### config.mk
export PLATFORM = ihp-sg13g2
export DESIGN_NAME = andrewm_uart_tx_fifo_flat
export DESIGN_NICKNAME = d
export VERILOG_FILES = /design/src/rtl/andrewm_uart_pkg.sv /design/src/rtl/andrewm_uart_tx_fifo_if.sv /design/src/rtl/andrewm_sync_fifo.sv /design/src/rtl/andrewm_uart_tx_fifo.sv /design/src/flat_wrapper.sv
export SDC_FILE = /design/constraint.sdc
export NUM_CORES = 1
export LEC_CHECK = 0
export ABC_AREA = 1
export BUFFER_PORTS_ARGS = -buffer_cell sg13g2_buf_2
export CAP_MARGIN = 0
export CORE_ASPECT_RATIO = 0.75
export CORE_MARGIN = 22
export CORE_UTILIZATION = 40
export CTS_BUF_LIST = sg13g2_buf_8
export DETAILED_ROUTE_END_ITERATION = 8
export SLEW_MARGIN = 25
export SYNTH_ARGS = -nofsm -noshare
export SYNTH_HDL_FRONTEND = slang
export SYNTH_SLANG_ARGS = --single-unit
export TNS_END_PERCENT = 10
### constraint.sdc
create_clock -name clk -period 2.2 [get_ports clk]
set_clock_uncertainty 0.05 [all_clocks]
set_input_delay 0.55 -clock clk [delete_from_list [all_inputs] [get_ports clk]]
set_output_delay 0.55 -clock clk [all_outputs]
set_load 0.02 [all_outputs]
### src/rtl/andrewm_uart_pkg.sv
// Shared definitions for the buffered UART transmitter: FSM encoding,
// parity-mode constants and a parameter legality check.
package andrewm_uart_pkg;

  typedef enum logic [2:0] {
    ST_IDLE   = 3'd0,
    ST_START  = 3'd1,
    ST_DATA   = 3'd2,
    ST_PARITY = 3'd3,
    ST_STOP   = 3'd4
  } tx_state_e;

  localparam int PAR_EVEN = 0;
  localparam int PAR_ODD  = 1;

  function automatic bit params_legal(input int data_bits, input int clks_per_bit,
                                      input int fifo_depth, input int parity_en,
                                      input int parity_odd, input int stop_bits);
    bit ok;
    ok = (data_bits >= 5) && (data_bits <= 8);
    ok = ok && (clks_per_bit >= 2);
    ok = ok && (fifo_depth >= 2) && (fifo_depth <= 16);
    ok = ok && ((fifo_depth & (fifo_depth - 1)) == 0);
    ok = ok && (parity_en == 0 || parity_en == 1);
    ok = ok && (parity_odd == PAR_EVEN || parity_odd == PAR_ODD);
    ok = ok && (stop_bits >= 1) && (stop_bits <= 2);
    return ok;
  endfunction

endpackage

### src/rtl/andrewm_uart_tx_fifo_if.sv
// Write port and line/status signals of the buffered UART transmitter.
// The loader side uses the master modport, the transmitter the slave modport.
interface andrewm_uart_tx_fifo_if #(
  parameter int DATA_BITS  = 8,
  parameter int FIFO_DEPTH = 4
);
  localparam int CW = $clog2(FIFO_DEPTH + 1);

  logic                 wr_valid;
  logic [DATA_BITS-1:0] wr_data;
  logic                 wr_ready;
  logic                 ovf_clr;
  logic                 tx;
  logic                 busy;
  logic [CW-1:0]        fifo_count;
  logic                 overflow;

  modport master (
    output wr_valid, wr_data, ovf_clr,
    input  wr_ready, tx, busy, fifo_count, overflow
  );

  modport slave (
    input  wr_valid, wr_data, ovf_clr,
    output wr_ready, tx, busy, fifo_count, overflow
  );
endinterface

### src/rtl/andrewm_sync_fifo.sv
// Single-clock FIFO with occupancy count; push when full and pop when empty
// are ignored. Storage is not reset, only the pointers and count.
module andrewm_sync_fifo #(
  parameter int WIDTH = 8,
  parameter int DEPTH = 4
) (
  input  logic                           clk,
  input  logic                           reset,
  input  logic                           push,
  input  logic                           pop,
  input  logic [WIDTH-1:0]               din,
  output logic [WIDTH-1:0]               dout,
  output logic [$clog2(DEPTH+1)-1:0]     count,
  output logic                           full,
  output logic                           empty
);
  localparam int AW = $clog2(DEPTH);
  localparam int CW = $clog2(DEPTH + 1);

  logic [WIDTH-1:0] mem_q [DEPTH];
  logic [AW-1:0]    wr_ptr_q, wr_ptr_d;
  logic [AW-1:0]    rd_ptr_q, rd_ptr_d;
  logic [CW-1:0]    count_q, count_d;
  logic             do_push, do_pop;

  assign full    = (count_q == CW'(DEPTH));
  assign empty   = (count_q == '0);
  assign do_push = push && !full;
  assign do_pop  = pop && !empty;
  assign dout    = mem_q[rd_ptr_q];
  assign count   = count_q;

  // DEPTH is a power of two, so pointer overflow is the modulo wrap.
  always_comb begin
    wr_ptr_d = wr_ptr_q + AW'(do_push);
    rd_ptr_d = rd_ptr_q + AW'(do_pop);
    count_d  = count_q + CW'(do_push) - CW'(do_pop);
  end

  always_ff @(posedge clk or posedge reset) begin
    if (reset) begin
      wr_ptr_q <= '0;
      rd_ptr_q <= '0;
      count_q  <= '0;
    end else begin
      wr_ptr_q <= wr_ptr_d;
      rd_ptr_q <= rd_ptr_d;
      count_q  <= count_d;
    end
  end

  always_ff @(posedge clk) begin
    if (do_push) mem_q[wr_ptr_q] <= din;
  end
endmodule

### src/rtl/andrewm_uart_tx_fifo.sv
// Buffered UART transmitter: FIFO-fed serialiser producing start, data (LSB
// first), optional parity and 1-2 stop bits, with frames sent back-to-back.
module andrewm_uart_tx_fifo
  import andrewm_uart_pkg::*;
#(
  parameter int DATA_BITS    = 8,
  parameter int CLKS_PER_BIT = 16,
  parameter int FIFO_DEPTH   = 4,
  parameter int PARITY_EN    = 0,
  parameter int PARITY_ODD   = 0,
  parameter int STOP_BITS    = 1
) (
  input  logic                   clk,
  input  logic                   reset,
  andrewm_uart_tx_fifo_if.slave  bus
);
  localparam int CW = $clog2(FIFO_DEPTH + 1);
  localparam int BW = $clog2(CLKS_PER_BIT);
  localparam logic [BW-1:0] BAUD_MAX  = BW'(CLKS_PER_BIT - 1);
  localparam logic [2:0]    LAST_DATA = 3'(DATA_BITS - 1);
  localparam logic [2:0]    LAST_STOP = 3'(STOP_BITS - 1);

  if (!params_legal(DATA_BITS, CLKS_PER_BIT, FIFO_DEPTH, PARITY_EN, PARITY_ODD, STOP_BITS)) begin : g_bad_params
    $error("andrewm_uart_tx_fifo: illegal parameter combination");
  end

  function automatic logic parity_of(input logic [DATA_BITS-1:0] w);
    return (^w) ^ (PARITY_ODD == PAR_ODD);
  endfunction

  tx_state_e            state_q, state_d;
  logic [BW-1:0]        baud_q, baud_d;
  logic [2:0]           bitcnt_q, bitcnt_d;
  logic [DATA_BITS-1:0] shift_q, shift_d;
  logic                 par_q, par_d;
  logic                 tx_q, tx_d;
  logic                 ovf_q, ovf_d;
  logic                 pop, launch, baud_done;
  logic                 fifo_full, fifo_empty;
  logic [DATA_BITS-1:0] head;
  logic [CW-1:0]        count;

  andrewm_sync_fifo #(.WIDTH(DATA_BITS), .DEPTH(FIFO_DEPTH)) u_fifo (
    .clk   (clk),
    .reset (reset),
    .push  (bus.wr_valid && !fifo_full),
    .pop   (pop),
    .din   (bus.wr_data),
    .dout  (head),
    .count (count),
    .full  (fifo_full),
    .empty (fifo_empty)
  );

  assign baud_done = (baud_q == '0);

  always_comb begin
    state_d  = state_q;
    baud_d   = baud_done ? BAUD_MAX : baud_q - BW'(1);
    bitcnt_d = bitcnt_q;
    shift_d  = shift_q;
    par_d    = par_q;
    tx_d     = tx_q;
    launch   = 1'b0;
    unique case (state_q)
      ST_IDLE: begin
        tx_d   = 1'b1;
        baud_d = baud_q;
        launch = !fifo_empty;
      end
      ST_START: if (baud_done) begin
        state_d  = ST_DATA;
        tx_d     = shift_q[0];
        bitcnt_d = '0;
      end
      ST_DATA: if (baud_done) begin
        if (bitcnt_q == LAST_DATA) begin
          bitcnt_d = '0;
          if (PARITY_EN != 0) begin
            state_d = ST_PARITY;
            tx_d    = par_q;
          end else begin
            state_d = ST_STOP;
            tx_d    = 1'b1;
          end
        end else begin
          shift_d  = shift_q >> 1;
          tx_d     = shift_q[1];
          bitcnt_d = bitcnt_q + 3'd1;
        end
      end
      ST_PARITY: if (baud_done) begin
        state_d = ST_STOP;
        tx_d    = 1'b1;
      end
      ST_STOP: if (baud_done) begin
        if (bitcnt_q == LAST_STOP) begin
          state_d = ST_IDLE;
          tx_d    = 1'b1;
          launch  = !fifo_empty;
        end else begin
          bitcnt_d = bitcnt_q + 3'd1;
        end
      end
      default: state_d = ST_IDLE;
    endcase
    // Next word is loaded straight into START so consecutive frames have no gap.
    pop = launch;
    if (launch) begin
      state_d = ST_START;
      shift_d = head;
      par_d   = parity_of(head);
      tx_d    = 1'b0;
      baud_d  = BAUD_MAX;
    end
  end

  always_comb begin
    ovf_d = ovf_q;
    if (bus.ovf_clr) ovf_d = 1'b0;
    if (bus.wr_valid && fifo_full) ovf_d = 1'b1;
  end

  always_ff @(posedge clk or posedge reset) begin
    if (reset) begin
      state_q  <= ST_IDLE;
      baud_q   <= '0;
      bitcnt_q <= '0;
      tx_q     <= 1'b1;
      ovf_q    <= 1'b0;
    end else begin
      state_q  <= state_d;
      baud_q   <= baud_d;
      bitcnt_q <= bitcnt_d;
      tx_q     <= tx_d;
      ovf_q    <= ovf_d;
    end
  end

  always_ff @(posedge clk) begin
    shift_q <= shift_d;
    par_q   <= par_d;
  end

  assign bus.wr_ready   = !fifo_full;
  assign bus.tx         = tx_q;
  assign bus.busy       = (state_q != ST_IDLE);
  assign bus.fifo_count = count;
  assign bus.overflow   = ovf_q;
endmodule
### src/flat_wrapper.sv
// flat-port wrapper written by rule: the top's interface ports become plain ports
module andrewm_uart_tx_fifo_flat import andrewm_uart_pkg::*;
#(
  parameter int DATA_BITS    = 8,
  parameter int CLKS_PER_BIT = 16,
  parameter int FIFO_DEPTH   = 4,
  parameter int PARITY_EN    = 0,
  parameter int PARITY_ODD   = 0,
  parameter int STOP_BITS    = 1
)
  (clk, reset, bus_wr_valid, bus_wr_data, bus_ovf_clr, bus_wr_ready, bus_tx, bus_busy, bus_fifo_count, bus_overflow);
  andrewm_uart_tx_fifo_if #(.DATA_BITS(DATA_BITS), .FIFO_DEPTH(FIFO_DEPTH)) bus_i ();
  input  logic clk;
  input  logic reset;
  input wire logic [$bits(bus_i.wr_valid)-1:0] bus_wr_valid;
  input wire logic [$bits(bus_i.wr_data)-1:0] bus_wr_data;
  input wire logic [$bits(bus_i.ovf_clr)-1:0] bus_ovf_clr;
  output wire logic [$bits(bus_i.wr_ready)-1:0] bus_wr_ready;
  output wire logic [$bits(bus_i.tx)-1:0] bus_tx;
  output wire logic [$bits(bus_i.busy)-1:0] bus_busy;
  output wire logic [$bits(bus_i.fifo_count)-1:0] bus_fifo_count;
  output wire logic [$bits(bus_i.overflow)-1:0] bus_overflow;
  assign bus_i.wr_valid = bus_wr_valid;
  assign bus_i.wr_data = bus_wr_data;
  assign bus_i.ovf_clr = bus_ovf_clr;
  assign bus_wr_ready = bus_i.wr_ready;
  assign bus_tx = bus_i.tx;
  assign bus_busy = bus_i.busy;
  assign bus_fifo_count = bus_i.fifo_count;
  assign bus_overflow = bus_i.overflow;
  andrewm_uart_tx_fifo #(.DATA_BITS(DATA_BITS), .CLKS_PER_BIT(CLKS_PER_BIT), .FIFO_DEPTH(FIFO_DEPTH), .PARITY_EN(PARITY_EN), .PARITY_ODD(PARITY_ODD), .STOP_BITS(STOP_BITS)) u_core (.clk(clk), .reset(reset), .bus(bus_i));
endmodule
-- Yosys cells after proc, flatten, opt, wreduce, memory -nomap -nowiden
Memories as Yosys holds them, arrays and structs flattened.
Index checks and enable logic that the tools add are counted.
- register bits: 27
- bits in latches: 0
- bits in writable memories: 32
- bits in read-only memories: 0
- input port bits: 12
- memories kept: 1
- memory list (memory ; words ; width ; read ports ; clocked after memory_dff ; write ports ; line ; source):
    u_core.u_fifo.mem_q ; 4 ; 8 ; 1 ; 0 ; 1 ; andrewm_sync_fifo.sv:20 ; logic [WIDTH-1:0] mem_q [DEPTH];
- add/sub/neg operators: 6
- multiply operators: 0
- divide/modulo/power cells: 0
- magnitude comparators: 0
- eq/ne operators: 18
- shift operators: 0
- mux-type cells: 36
- bitwise operators: 0
- reduce and logical (&&, ||, !) cells: 20
- operators by type and width (operator ; number):
    2-to-1 mux 3 bit ; 12
    2-to-1 mux 8 bit ; 4
    inequality test 3 x 2 -> 1 bit, second input constant ; 6
    case mux 3 bit (5 select lines) ; 1
    2-to-1 mux 1 bit ; 13
    2-to-1 mux 4 bit ; 3
    equality test 3 bit, second input constant ; 3
    logical NOT 3 bit ; 3
    case mux 3 bit (3 select lines) ; 1
    AND reduction 7 bit ; 1
    equality test 3 x 2 -> 1 bit, second input constant ; 2
    inequality test 2 x 1 -> 1 bit, second input constant ; 3
    inequality test 2 bit, second input constant ; 3
    AND reduction 6 bit ; 1
    nonzero test 2 bit ; 3
    nonzero test 3 bit ; 2
    nonzero test 6 bit ; 1
    case mux 1 bit (5 select lines) ; 1
    AND reduction 5 bit ; 1
    adder 2 x 1 -> 2 bit ; 2
    logical AND 1 bit ; 4
    logical NOT 4 bit ; 1
    subtractor 4 x 1 -> 4 bit, second input constant ; 1
    adder 3 x 1 -> 3 bit ; 1
    6 further kinds ; 7

-- Logic depth before layout (Yosys ltp)
Gate-level depths: netlist of the first run.
- depth in word-level cells: 7
- mapped depth: 10
- depth with buffers taken out: 10

-- Modules after synthesis
From an unflattened synthesis of the first run, not the netlist that was laid out.
- cell total of the unflattened synthesis: 355
- area total of the unflattened synthesis: 5410.2 um^2
- modules (own cells, without submodules) (module ; instances ; cells each ; area an instance (um^2) ; sequential area each (um^2)):
    andrewm_sync_fifo ; 1 ; 204 ; 3347.3 ; 1910.6
    andrewm_uart_tx_fifo ; 1 ; 151 ; 2063.0 ; 979.8

-- Worst setup path before layout of the first run
OpenSTA, ideal clock, no wires.
- path type: flip-flop to flip-flop
- start point: register u_core.u_fifo.count_q[1] (netlist: u_core.u_fifo.count[1])
- end point: register u_core.u_fifo.count_q[2] (netlist: u_core.u_fifo.count[2])
- setup time: 0.118 ns
- data arrival time: 1.218 ns
- required time: 2.032 ns
- slack: 0.814 ns
- stages on the path, launching flop included: 10
- buffers on the path: 0
- period minus slack after synthesis: 1.386 ns
- cells stage by stage: dfrbpq_1 > inv_1 > nand3_1 > nand2_2 > nand4_1 > xnor2_1 > nand2_2 > nand2_2 > nand2_2 > nand2_1
- elaborated cells on any way between the ends: 12
- those cells by class: add/sub: 2; eq/ne: 1; mux: 3; reduce/logical: 6
- RTL lines (element ; line ; source):
    from (decl) ; andrewm_sync_fifo.sv:23 ; logic [CW-1:0] count_q, count_d;
    from (signal assigned) ; andrewm_sync_fifo.sv:48 ; count_q <= count_d;
    equality test 3 bit (*) ; andrewm_sync_fifo.sv:26 ; assign full = (count_q == CW'(DEPTH));
    logical NOT 1 bit (*) ; - ;
    named net bus_wr_ready ; flat_wrapper.sv:18 ; output wire logic [$bits(bus_i.wr_ready)-1:0] bus_wr_ready;
    logical AND 1 bit ; andrewm_uart_tx_fifo.sv:46 ; .push (bus.wr_valid && !fifo_full),
    logical AND 1 bit (*) ; andrewm_sync_fifo.sv:28 ; assign do_push = push && !full;
    adder 3 x 1 -> 3 bit (*) ; andrewm_sync_fifo.sv:37 ; count_d = count_q + CW'(do_push) - CW'(do_pop);
    subtractor 3 x 1 -> 3 bit (*) ; andrewm_sync_fifo.sv:37 ;
    named net u_core.u_fifo.count_d[2] ; andrewm_sync_fifo.sv:23 ;
Mark *: on every way through the listed nets, which the timed path passes. The rest lies on a longest branch.
A chain may end at the register's enable or synchronous reset.

-- Worst setup path in the final report of the first run
- start point: register u_core.baud_q[0]
- end point: register u_core.baud_q[1]
- word-level cells in the longest chain between the ends: 4
- elaborated cells on any way between the ends: 8
- those cells by class: add/sub: 1; eq/ne: 1; mux: 5; reduce/logical: 1
- RTL lines (element ; line ; source):
    from (decl) ; andrewm_uart_tx_fifo.sv:32 ; logic [BW-1:0] baud_q, baud_d;
    from (signal assigned) ; andrewm_uart_tx_fifo.sv:133 ; baud_q <= baud_d;
    subtractor 4 x 1 -> 4 bit / logical NOT 4 bit (equally long branches) ; andrewm_uart_tx_fifo.sv:59, andrewm_uart_tx_fifo.sv:55 ;
    2-to-1 mux 4 bit / 2-to-1 mux 1 bit (equally long branches) ; andrewm_uart_tx_fifo.sv:59, andrewm_uart_tx_fifo.sv:96 ;
    2-to-1 mux 4 bit / case mux 1 bit (2 select lines) (equally long branches) ; andrewm_uart_tx_fifo.sv:65 ; unique case (state_q)
    2-to-1 mux 4 bit / inequality test 2 bit (equally long branches) ; - ;
Several ways; a longest one is shown, not always the timed one. The select of a mux whose other input is x is not followed.

==> results of run 1 <==
## final cells by class
class,count,area share [%]
Clock buffer,17,6.665
Clock inverter,5,0.4524
Inverter,35,3.317
Multi-Input combinational cell,215,31.82
Sequential cell,59,48.04
Tie cell,40,4.825
Timing Repair Buffer,36,4.885
## flip-flops by register name (all words and copies together), names as in the netlist
register and count:
u_core.baud_q 4, u_core.bitcnt_q 3, u_core.bus.overflow 1, u_core.bus.tx 1, u_core.shift_q 8, u_core.state_q 3, u_core.u_fifo.count 3, u_core.u_fifo.mem_q 32
u_core.u_fifo.rd_ptr_q 2, u_core.u_fifo.wr_ptr_q 2
## cell families (layout without fill, tap and decap cells)
family                    after synthesis  after routing  synth area share, %
muxes                                   1              1               0.3574
xor gates and xnor gates                8              8                2.288
DFF                                    59             59                56.94
other                                   1             40               0.1430
AOI/OAI and AO/OA                      82             82                15.33
buffers and inverters                  44             93                5.218
and+or+nand+nor                       124            124                19.73
## power by group
group | total [W] | internal [W] | switching [W]
Combinational | 0.000482 | 0.000203 | 0.000278
Clock | 0.000876 | 0.000567 | 0.000309
Sequential | 0.00199 | 0.00187 | 0.000115
Total | 0.00335 | 0.00264 | 0.000703
## cells in the mapped netlist
cell | n | area (um^2)
nand3_1 | 18 | 163.3
a21oi_1 | 24 | 217.7
inv_2 | 5 | 36.29
nor2_1 | 13 | 94.35
xnor2_1 | 7 | 101.6
inv_1 | 30 | 163.3
nand4_1 | 1 | 10.89
tiehi | 1 | 7.258
nand3b_1 | 1 | 12.70
mux2_1 | 1 | 18.14
nor3_1 | 6 | 54.43
nor2b_1 | 5 | 45.36
a22oi_1 | 11 | 119.3
dfrbpq_1 | 59 | 2890
o21ai_1 | 44 | 399.2
nand2b_1 | 7 | 63.50
nand2_2 | 5 | 54.43
buf_1 | 9 | 65.32
a221oi_1 | 1 | 14.52
nand2_1 | 66 | 479.0
a21o_1 | 1 | 12.70
a21oi_2 | 1 | 14.52
nor2_2 | 1 | 10.89
xor2_1 | 1 | 14.52
nor2b_2 | 1 | 12.70
## metal layers
layer,vias up,routed length [um]
Metal4,0,63
Metal2,974,3964
Metal1,1234,-
Metal3,18,4151
Metal5,-,0
## stage by stage
step	total power, W	utilization [%]	setup WS (ns)
final	0.003347	49.13	0.7023
after global routing	0.003503	49.13	0.5175
after CTS	0.003376	49.13	0.6688
after detailed placement	0.002490	45.63	0.6733
after global placement	0.002470	45.63	0.7096
after floorplan	0.002327	-	0.8144
## worst min-delay path, delay by kind of cell (launching register included)
family / cells / cell delay, ns
compound gates: 1 / 0.04
flops: 1 / 0.17
simple gates: 1 / 0.04
## final timing paths
kind / start / cells after the start / slack [ns] / end
setup / recovery: u_core.baud_q[0] / 8 / 0.70 / u_core.baud_q[1]
hold / removal: u_core.bus.overflow / 2 / 0.24 / u_core.bus.overflow
setup reg to reg: u_core.baud_q[0] / 8 / 0.70 / u_core.baud_q[1]
hold reg to reg: u_core.bus.overflow / 2 / 0.24 / u_core.bus.overflow
max in group asynchronous: reset / 3 / 1.25 / u_core.baud_q[2]
min in group asynchronous: reset / 2 / 0.58 / u_core.bitcnt_q[0]
==> flow_metrics.py, run 1 <==
metrics = {
    "sta": {
        "fin_tns_setup_ns": 0,
        "fin_crit_ns": 1.498,
        "finalHoldViolCount": 0,
        "tightest_slew_ns": 0.3714,
        "max_freq_mhz": 667.7,
        "drv_slew": 0,
        "relSlewSlack_pct": 85.19,
        "hold-worst-slack_ns": 0.2378,
        "drv_fanout": 1,
        "setup_viol": 0,
        "rsz0062_at_grt": "false",
        "min_period_over_period_pct": 68.08,
    },
    "global_route": {
        "grt_pass1_wl_um": 13420,
        "use_metal2_pct": 11.02,
        "top_usage_layer": "Metal2",
        "grt_max_degree": 17,
        "grt_pass1_vias": 2347,
        "antenna_found_initial": 0,
        "use_metal4_pct": 0,
        "grt_use_metal3_pct": 8.752,
        "grt-ovfl-total": 0,
        "grt_usage_pct": 4.879,
    },
    "worst_setup_path": {
        "path_delay_family": "simple AND/OR/NAND/NOR gates",
        "cp.required_ns": 2.24,
        "critPathBufInv": 2,
        "setup.worst_path.start_class": "register",
        "worstSetupPathType": "reg2reg",
        "cpMaxStageDelayCell": "nand3_1",
        "path_cells": "nor2_2 -> nand3_1 -> nand2_2 -> nand3_1 -> inv_2 -> buf_1 -> nor2_1 -> a22oi_1",
        "worstPathMaxFanout": 8,
        "crit_path_end_kind": "register",
        "cp_slowest_stage_delay_ns": 0.27,
        "cp.arrival_ns": 1.54,
        "worst_path_most_repeated_cell": "nand3_1",
    },
    "pwr": {
        "power_leakage_nw": 415.0,
        "ir_drop_v": 0.007014,
        "powerDensity_mw_per_mm2": 556.3,
    },
    "outcome": {
        "violations": "max-fanout violations",
        "status": "finished, violations left",
    },
    "routing": {
        "drt_iter0_drc": 135,
        "antenna_left": 0,
        "post_drt_via_cell_ratio": 5.469,
        "wl_per_cell_um": 20.10,
        "drc": 0,
        "vias": 2226,
        "dr.pass1.iters": 4,
        "drt_wl_total_um": 8179,
    },
    "placed_design": {
        "dp_hpwl_um": 6180,
        "place_congestion": 0.4855,
        "place_area_mm2": 0.005588,
        "dpl.cell_count": 385,
        "port_buffers": 18,
    },
    "finish": {
        "multi_input_area_mm2": 0.001914,
        "layout_common_cells": "66 x nand2_1, 59 x dfrbpq_1, 44 x o21ai_1",
        "seqCellArea_mm2": 0.002890,
        "antennaDiodeCount": 0,
        "num-fill-cells": 731,
        "nets": 416,
        "final_common_cell": "nand2_1",
        "area_delta_synth_final_pct": 18.51,
        "final_cell_area_mm2": 0.006017,
        "post_route_cells_drive_above_1_share_pct": 11.79,
        "layout.cells.non_filler": 407,
    },
    "floorplan": {
        "taps": 0,
        "io_pins": 19,
        "core-area_mm2": 0.01225,
        "start_util_pct": 41.45,
        "placementRows": 25,
        "die_w_um": 174.1,
        "die-area_mm2": 0.02464,
        "die_h_um": 141.6,
    },
    "synth": {
        "seq_area_frac_synth_pct": 56.94,
        "synth_seq_cells": 59,
        "syn-mean-instance-area_um2": 15.91,
        "synth_area_mm2": 0.005077,
        "synth_cells": 319,
        "yosys.cell_types.count": 25,
        "yosys_warnings": 1,
    },
    "clock_network": {
        "clockRootBuffer": "buf_8",
        "cts_max_level": 4,
        "clk_pin_slew_ns": 0.03,
        "cts_buffers": 17,
        "cts.sinks": 59,
        "cts_tree": "done",
        "cts_hold_buf": 0,
        "cts_resized": 0,
        "post_cts.repair.setup_buffers": 0,
        "clockBufferDepth": 2,
        "clk_latency_ns": 0.23,
    },
    "hold_path": {
        "hold_path.class": "reg2reg",
    },
    "run": {
        "cap_violations": 0,
    },
}
(Power assumes the default switching activity.)
==> inputs of run 2 (changes only) <==
--- a/config.mk
+++ b/config.mk
@@ -5,7 +5,7 @@
 export SDC_FILE = /design/constraint.sdc
 export NUM_CORES = 1
 export LEC_CHECK = 0
-export ABC_AREA = 1
+export ABC_AREA = 0
 export BUFFER_PORTS_ARGS = -buffer_cell sg13g2_buf_2
 export CAP_MARGIN = 0
 export CORE_ASPECT_RATIO = 0.75
==> constraint.sdc (replaced) <==
create_clock -name clk -period 1.45 [get_ports clk]
set_clock_uncertainty 0.05 [all_clocks]
set_input_delay 0.3625 -clock clk [delete_from_list [all_inputs] [get_ports clk]]
set_output_delay 0.3625 -clock clk [all_outputs]
set_load 0.02 [all_outputs]
==> run 2 against run 1 <==
Global-route usage decreased by 0.50 points. Flip-flop and latch count unchanged. Maximum frequency increased by 11%. Synthesized cell count decreased by 27%. Largest cell class unchanged. Total power increased by 56%. The flow still finishes with violations (max-fanout violations).
==> flow_metrics.py, run 2 <==
metrics = {
    "outcome": {
        "status": "finished, violations left",
        "violations": "max-fanout violations",
    },
    "global_route": {
        "antenna_found_initial": 0,
        "grt_pass1_wl_um": 11970,
        "grt_max_degree": 17,
        "grt_usage_pct": 4.376,
        "grt-ovfl-total": 0,
        "grt_pass1_vias": 1997,
    },
    "floorplan": {
        "die-area_mm2": 0.02508,
        "taps": 0,
        "placementRows": 25,
        "die_h_um": 142.8,
        "io_pins": 19,
        "start_util_pct": 41.85,
        "die_w_um": 175.7,
        "core-area_mm2": 0.01243,
    },
    "finish": {
        "post_route_cells_drive_above_1_share_pct": 15.43,
        "final_common_cell": "dfrbpq_1",
        "largest_register_ffs": 32,
        "regMostFlops": "u_core.u_fifo.mem_q",
        "multi_input_area_mm2": 0.002143,
        "nets": 333,
        "area_delta_synth_final_pct": 17.93,
        "final_util_pct": 49.36,
        "reg_top3": "u_core.u_fifo.mem_q (32), u_core.shift_q (8), u_core.baud_q (4)",
        "seqCellArea_mm2": 0.002890,
        "num-fill-cells": 706,
        "layout_common_cells": "59 x dfrbpq_1, 45 x mux2_1, 40 x tiehi",
        "antennaDiodeCount": 0,
    },
    "pwr": {
        "power_leakage_nw": 428.5,
        "ir_drop_v": 0.009139,
        "powerDensity_mw_per_mm2": 853.0,
        "power_w": 0.005232,
    },
    "synth": {
        "synth_seq_cells": 59,
        "ys.flop_type": "dfrbpq_1",
        "synth_compound_area_share_pct": 5.612,
        "synth_xor_area_share_pct": 1.674,
        "yosys_warnings": 1,
        "synth.cells.most_frequent": "59 x dfrbpq_1, 45 x mux2_1, 15 x nor2_1",
        "yosysMostFrequentCell": "dfrbpq_1",
        "netlist_top_cells_area": "dfrbpq_1 56%, mux2_1 16%, mux4_1 5.9%",
        "seq_area_frac_synth_pct": 55.57,
        "synth_top_area_share_pct": 55.57,
        "synth_comb_area_leader": "multiplexers",
        "synth_area_mm2": 0.005202,
        "synth_cells": 234,
        "yosys.area.top_type": "dfrbpq_1",
        "synth-simple-area-share_pct": 11.51,
        "muxShareOfSynthArea_pct": 22.32,
        "syn-mean-instance-area_um2": 22.23,
        "yosys.cell_types.count": 35,
    },
    "worst_setup_path": {
        "cpMaxStageDelayCell": "dfrbpq_1",
        "cp.arrival_ns": 1.39,
        "reg2reg_depth": 5,
        "rrSetupSlack_ns": 0.11,
        "worstSetupPathType": "reg2reg",
        "path_cells": "nor4_2 -> a21o_2 -> nand3_1 -> buf_1 -> mux2_2",
        "cp_slowest_stage_delay_ns": 0.24,
        "cp.required_ns": 1.50,
        "setup.worst_path.start_class": "register",
        "worstPathMaxFanout": 8,
        "crit_path_end_kind": "register",
    },
    "sta": {
        "relSlewSlack_pct": 72.18,
        "tightest_slew_ns": 0.6975,
        "min_period_over_period_pct": 92.64,
        "fin_crit_ns": 1.343,
        "setup_viol": 0,
        "fin_tns_setup_ns": 0,
        "hold-worst-slack_ns": 0.2363,
        "finalHoldViolCount": 0,
        "max_freq_mhz": 744.5,
        "setup_slack_ns": 0.1068,
        "rsz0062_at_grt": "false",
        "drv_slew": 0,
        "drv_fanout": 1,
    },
    "clock_network": {
        "cts_max_level": 4,
        "cts_buffers": 17,
        "clk_latency_ns": 0.22,
        "clockBufferDepth": 2,
        "cts.sinks": 59,
        "clk_pin_slew_ns": 0.03,
        "clockRootBuffer": "buf_8",
        "cts_hold_buf": 0,
        "post_cts.repair.setup_buffers": 0,
        "cts_tree": "done",
    },
    "routing": {
        "vias": 1894,
        "antenna_left": 0,
        "drt_iter0_drc": 96,
        "drt_wl_total_um": 7618,
        "drc": 0,
        "dr.pass1.iters": 4,
        "post_drt_via_cell_ratio": 5.846,
        "wl_per_cell_um": 23.51,
    },
    "run": {
        "cap_violations": 0,
    },
    "placed_design": {
        "dp_hpwl_um": 5688,
        "dp_slack_ns": 0.01815,
        "place_congestion": 0.4805,
        "port_buffers": 18,
    },
    "hold_path": {
        "hold_depth": 2,
        "hold_path.class": "in2reg",
    },
}
==> run 2: changes by cell type after synthesis, sizes merged, moves of 4 or more <==
cell   previous run  this run
a21oi            25         3
nand2            71        10
o21ai            44        14
mux2              1        47
mux4              0         8
nand3            18         9
inv              35        12
a22oi            11         5
and2              0         4
==> run 2: logic make-up after synthesis <==
family | Yosys count
xor+xnor | 6
buf+inv | 20
flops | 59
other cells | 1
compound gates | 28
mux | 55
simple gates | 65
==> run 2: timing repair <==
| action | in CTS | in global routing |
|---|---|---|
| hold endpoints to repair | 0 | 0 |
| gates resized for setup | 0 | 3 |
| setup endpoints to repair | 0 | 7 |
==> run 2: metal layers <==
metal   wire length [um]  part of all wire (%)  global-route usage [%]  vias to the layer above
Metal5                 0                     0                       0                        -
Metal4                77                   1.0                       0                        0
Metal3              3620                    48                   7.618                       21
Metal2              3921                    51                   10.19                      840
Metal1                 -                     -                       -                     1033
==> run 2: layout make-up <==
type	count	area share [%]
multi-input cells	154	34.93
clock buffers	17	6.537
tie cells	40	4.732
clock inverters	5	0.4437
repair buffers	37	5.176
flip-flops and latches	59	47.12
inverters	12	1.065
==> run 2: power by group <==
part	total (W)	internal (W)	switching, W
Sequential	0.00307	0.00289	0.000181
Combinational	0.000842	0.000515	0.000326
Clock	0.00132	0.000860	0.000460
==> run 2: worst max-delay path, delay by kind of cell (launching register included) <==
family                 cells  cell delay (ns)
AO/OA/AOI/OAI              1             0.18
multiplexers               1             0.17
buffers and inverters      1             0.20
AND/OR/NAND/NOR            2             0.38
flip-flops                 1             0.24
==> run 2: stage by stage <==
stage,instance area [um^2],std cells
2_1_floorplan,5485,273
3_3_place_gp,5695,302
3_5_place_dp,5695,302
4_1_cts,6124,324
5_1_grt,6134,324
6_report,6134,324
==> run 2: final timing paths <==
check,startpoint,endpoint
hold / removal,bus_ovf_clr,u_core.bus.overflow
setup reg to reg,u_core.baud_q[0],u_core.shift_q[0]
hold reg to reg,u_core.shift_q[6],u_core.shift_q[5]
min in group asynchronous,reset,u_core.u_fifo.wr_ptr_q[1]
setup / recovery,u_core.baud_q[0],u_core.shift_q[0]
max in group asynchronous,reset,u_core.bus.tx
==> inputs of run 3 (changes only) <==
--- a/config.mk
+++ b/config.mk
@@ -16,5 +16,6 @@
 export SLEW_MARGIN = 25
 export SYNTH_ARGS = -nofsm -noshare
 export SYNTH_HDL_FRONTEND = slang
+export SYNTH_HIERARCHICAL = 1
 export SYNTH_SLANG_ARGS = --single-unit
 export TNS_END_PERCENT = 10
==> run 3 against run 2 <==
Flip-flop and latch count stayed put. Die area up 2.3%. Maximum frequency increased by 0.57%. The run still ends with max-fanout violations unresolved. Combinational power grew 150%. Total power increased by 35%. Sequential power up 19%. Non-clock buffer count grew 5. Clock-buffer cell count is the same. Sequential share of layout area is 1.6 points lower. Global-route usage rose by 0.34 points. Register-to-register slack is essentially flat.
==> flow_metrics.py, run 3 <==
metrics = {
    "clock_network": {
        "cts_buffers": 17,
        "cts_tree": "done",
        "cts_hold_buf": 0,
        "clk_pin_slew_ns": 0.03,
        "cts_resized": 0,
        "clk_latency_ns": 0.22,
        "clockBufferDepth": 2,
        "cts.sinks": 59,
        "post_cts.repair.setup_buffers": 0,
        "clockRootBuffer": "buf_8",
        "cts_max_level": 4,
    },
    "global_route": {
        "use_metal4_pct": 0,
        "grt_usage_pct": 4.714,
        "grt_use_metal3_pct": 7.867,
        "grt_pass1_vias": 2173,
        "top_usage_layer": "Metal2",
        "grt_max_degree": 17,
        "antenna_found_initial": 0,
        "grt_pass1_wl_um": 13530,
        "use_metal2_pct": 11.33,
        "grt-ovfl-total": 0,
    },
    "placed_design": {
        "port_buffers": 18,
        "dp_hpwl_um": 6081,
        "place_area_mm2": 0.005910,
        "dpl.cell_count": 323,
        "place_congestion": 0.4648,
    },
    "sta": {
        "relSlewSlack_pct": 90.06,
        "rsz0062_at_grt": "false",
        "drv_fanout": 1,
        "finalHoldViolCount": 0,
        "setup_viol": 0,
        "max_freq_mhz": 748.7,
        "min_period_over_period_pct": 92.11,
        "tightest_slew_ns": 0.2492,
        "hold-worst-slack_ns": 0.2505,
        "fin_crit_ns": 1.336,
        "drv_slew": 0,
        "fin_tns_setup_ns": 0,
    },
    "finish": {
        "num-fill-cells": 764,
        "final_cell_area_mm2": 0.006352,
        "antennaDiodeCount": 0,
        "largest_register_ffs": 32,
        "layout_common_cells": "59 x dfrbpq_1, 40 x mux2_1, 40 x tiehi",
        "nets": 354,
        "regMostFlops": "u_core/u_fifo/mem_q",
        "area_delta_synth_final_pct": 18.32,
        "reg_top3": "u_core/u_fifo/mem_q (32), u_core/shift_q (8), u_core/baud_q (4)",
        "final_util_pct": 48.44,
        "layout.cells.non_filler": 345,
        "final_common_cell": "dfrbpq_1",
        "post_route_cells_drive_above_1_share_pct": 17.10,
    },
    "worst_setup_path": {
        "reg2reg_from": "u_core/baud_q[0]",
        "rrSetupSlack_ns": 0.12,
        "reg2reg_depth": 8,
        "path_cells": "buf_1 -> nor3_1 -> inv_1 -> buf_2",
        "cpMaxStageDelayCell": "dfrbpq_1",
        "setup.worst_path.start_class": "register",
        "worstPathMaxFanout": 7,
        "cp.arrival_ns": 0.92,
        "worstSetupPathType": "reg2out",
        "cp_slowest_stage_delay_ns": 0.19,
        "cp.required_ns": 1.04,
        "critPathBufInv": 3,
        "crit_path_end_kind": "output pin",
        "r2r-end": "u_core/u_fifo/count[0]",
        "path_delay_family": "buffers and inverters",
    },
    "floorplan": {
        "die_h_um": 144.3,
        "placementRows": 26,
        "taps": 0,
        "core-area_mm2": 0.01311,
        "io_pins": 19,
        "die-area_mm2": 0.02566,
        "die_w_um": 177.8,
        "start_util_pct": 40.94,
    },
    "synth": {
        "synth_seq_cells": 59,
        "synth_cells": 254,
        "synth_area_mm2": 0.005369,
        "yosysMostFrequentCell": "dfrbpq_1",
        "synth_top_area_share_pct": 53.84,
        "netlist_top_cells_area": "dfrbpq_1 54%, mux2_1 14%, mux4_1 5.7%",
        "synth.cells.most_frequent": "59 x dfrbpq_1, 40 x mux2_1, 18 x inv_1",
        "ys.flop_type": "dfrbpq_1",
        "yosys.cell_types.count": 34,
        "seq_area_frac_synth_pct": 53.84,
        "yosys_warnings": 5,
        "syn-mean-instance-area_um2": 21.14,
        "yosys.area.top_type": "dfrbpq_1",
    },
    "outcome": {
        "violations": "max-fanout violations",
        "status": "finished, violations left",
    },
    "routing": {
        "wl_per_cell_um": 23.77,
        "drc": 0,
        "antenna_left": 0,
        "vias": 1997,
        "dr.pass1.iters": 4,
        "drt_iter0_drc": 104,
        "drt_wl_total_um": 8201,
        "post_drt_via_cell_ratio": 5.788,
    },
    "pwr": {
        "power_frac_clock_pct": 18.8,
        "ir_drop_v": 0.01390,
        "combPwrFrac_pct": 29.5,
        "switching_share_pct": 23.86,
        "switchingPower_w": 0.001681,
        "powerDensity_mw_per_mm2": 1109,
        "power_frac_seq_pct": 51.6,
        "intPower_w": 0.005363,
        "power_leakage_nw": 458.3,
    },
    "hold_path": {
        "min_to": "u_core/bus.overflow",
        "min_from": "u_core/bus.overflow",
        "hold_depth": 2,
        "hold_path.class": "reg2reg",
    },
    "run": {
        "cap_violations": 0,
    },
}
[run 3: kinds of logic after synthesis]
family | after synthesis | share of synthesized area, %
mux | 53 | 21.05
buf+inv | 30 | 4.664
compound gates | 35 | 6.724
xor+xnor | 5 | 1.352
other cells | 2 | 0.2704
flops | 59 | 53.84
simple gates | 70 | 12.10
[run 3: power by group through the flow]
stage	Sequential [W]	Combinational [W]	Clock, W
after CTS	0.00365	0.00210	0.00135
after floorplan	0.00355	0.00167	0
after global placement	0.00365	0.00205	0
after global routing	0.00371	0.00228	0.00142
after detailed placement	0.00367	0.00208	0
final	0.00364	0.00208	0.00133
[run 3: worst max-delay path by stage]
| stage | to | cells after the start | from | slack, ns |
|---|---|---|---|---|
| detailed placement | u_core/u_fifo/mem_q[0][4] | 6 | bus_wr_valid | 0.11 |
| finish | bus_busy | 4 | u_core/state_q[0] | 0.11 |
| floorplan | u_core/u_fifo/count[0] | 9 | u_core/baud_q[0] | -0.07 |
| global placement | u_core/shift_q[4] | 7 | u_core/bitcnt_q[0] | 0.12 |
| global route | bus_busy | 4 | u_core/state_q[0] | 0.009 |
| CTS | u_core/shift_q[6] | 7 | u_core/bitcnt_q[0] | 0.1 |
[run 3: per-layer routing]
metal | routed length, um | vias up | part of all wire, %
Metal1 | - | 1093 | -
Metal2 | 4414 | 880 | 54
Metal3 | 3734 | 18 | 46
Metal4 | 30 | 6 | 0.37
Metal5 | 21 | - | 0.26
[run 3: area by class of cell]
type | count | area [um^2] | share of cell area (%)
Clock buffer | 17 | 401.0 | 6.312
Clock inverter | 5 | 27.22 | 0.4284
Inverter | 19 | 116.1 | 1.828
Multi-Input combinational cell | 163 | 2224 | 35.02
Sequential cell | 59 | 2890 | 45.50
Tie cell | 40 | 290.3 | 4.570
Timing Repair Buffer | 42 | 402.8 | 6.341
[run 3: tightest hold or removal path, stage by stage, from the launching register on]
cell	delay (ns)
dfrbpq_1	0.17
a22oi_1	0.06
inv_1	0.03
[run 3: per-stage QoR]
stage / worst slack [ns] / total power (W)
global placement: 0.1198 / 0.005699
floorplan: -0.06965 / 0.005221
finish: 0.1144 / 0.007044
detailed placement: 0.1104 / 0.005749
CTS: 0.09955 / 0.007095
global route: 0.008993 / 0.007411
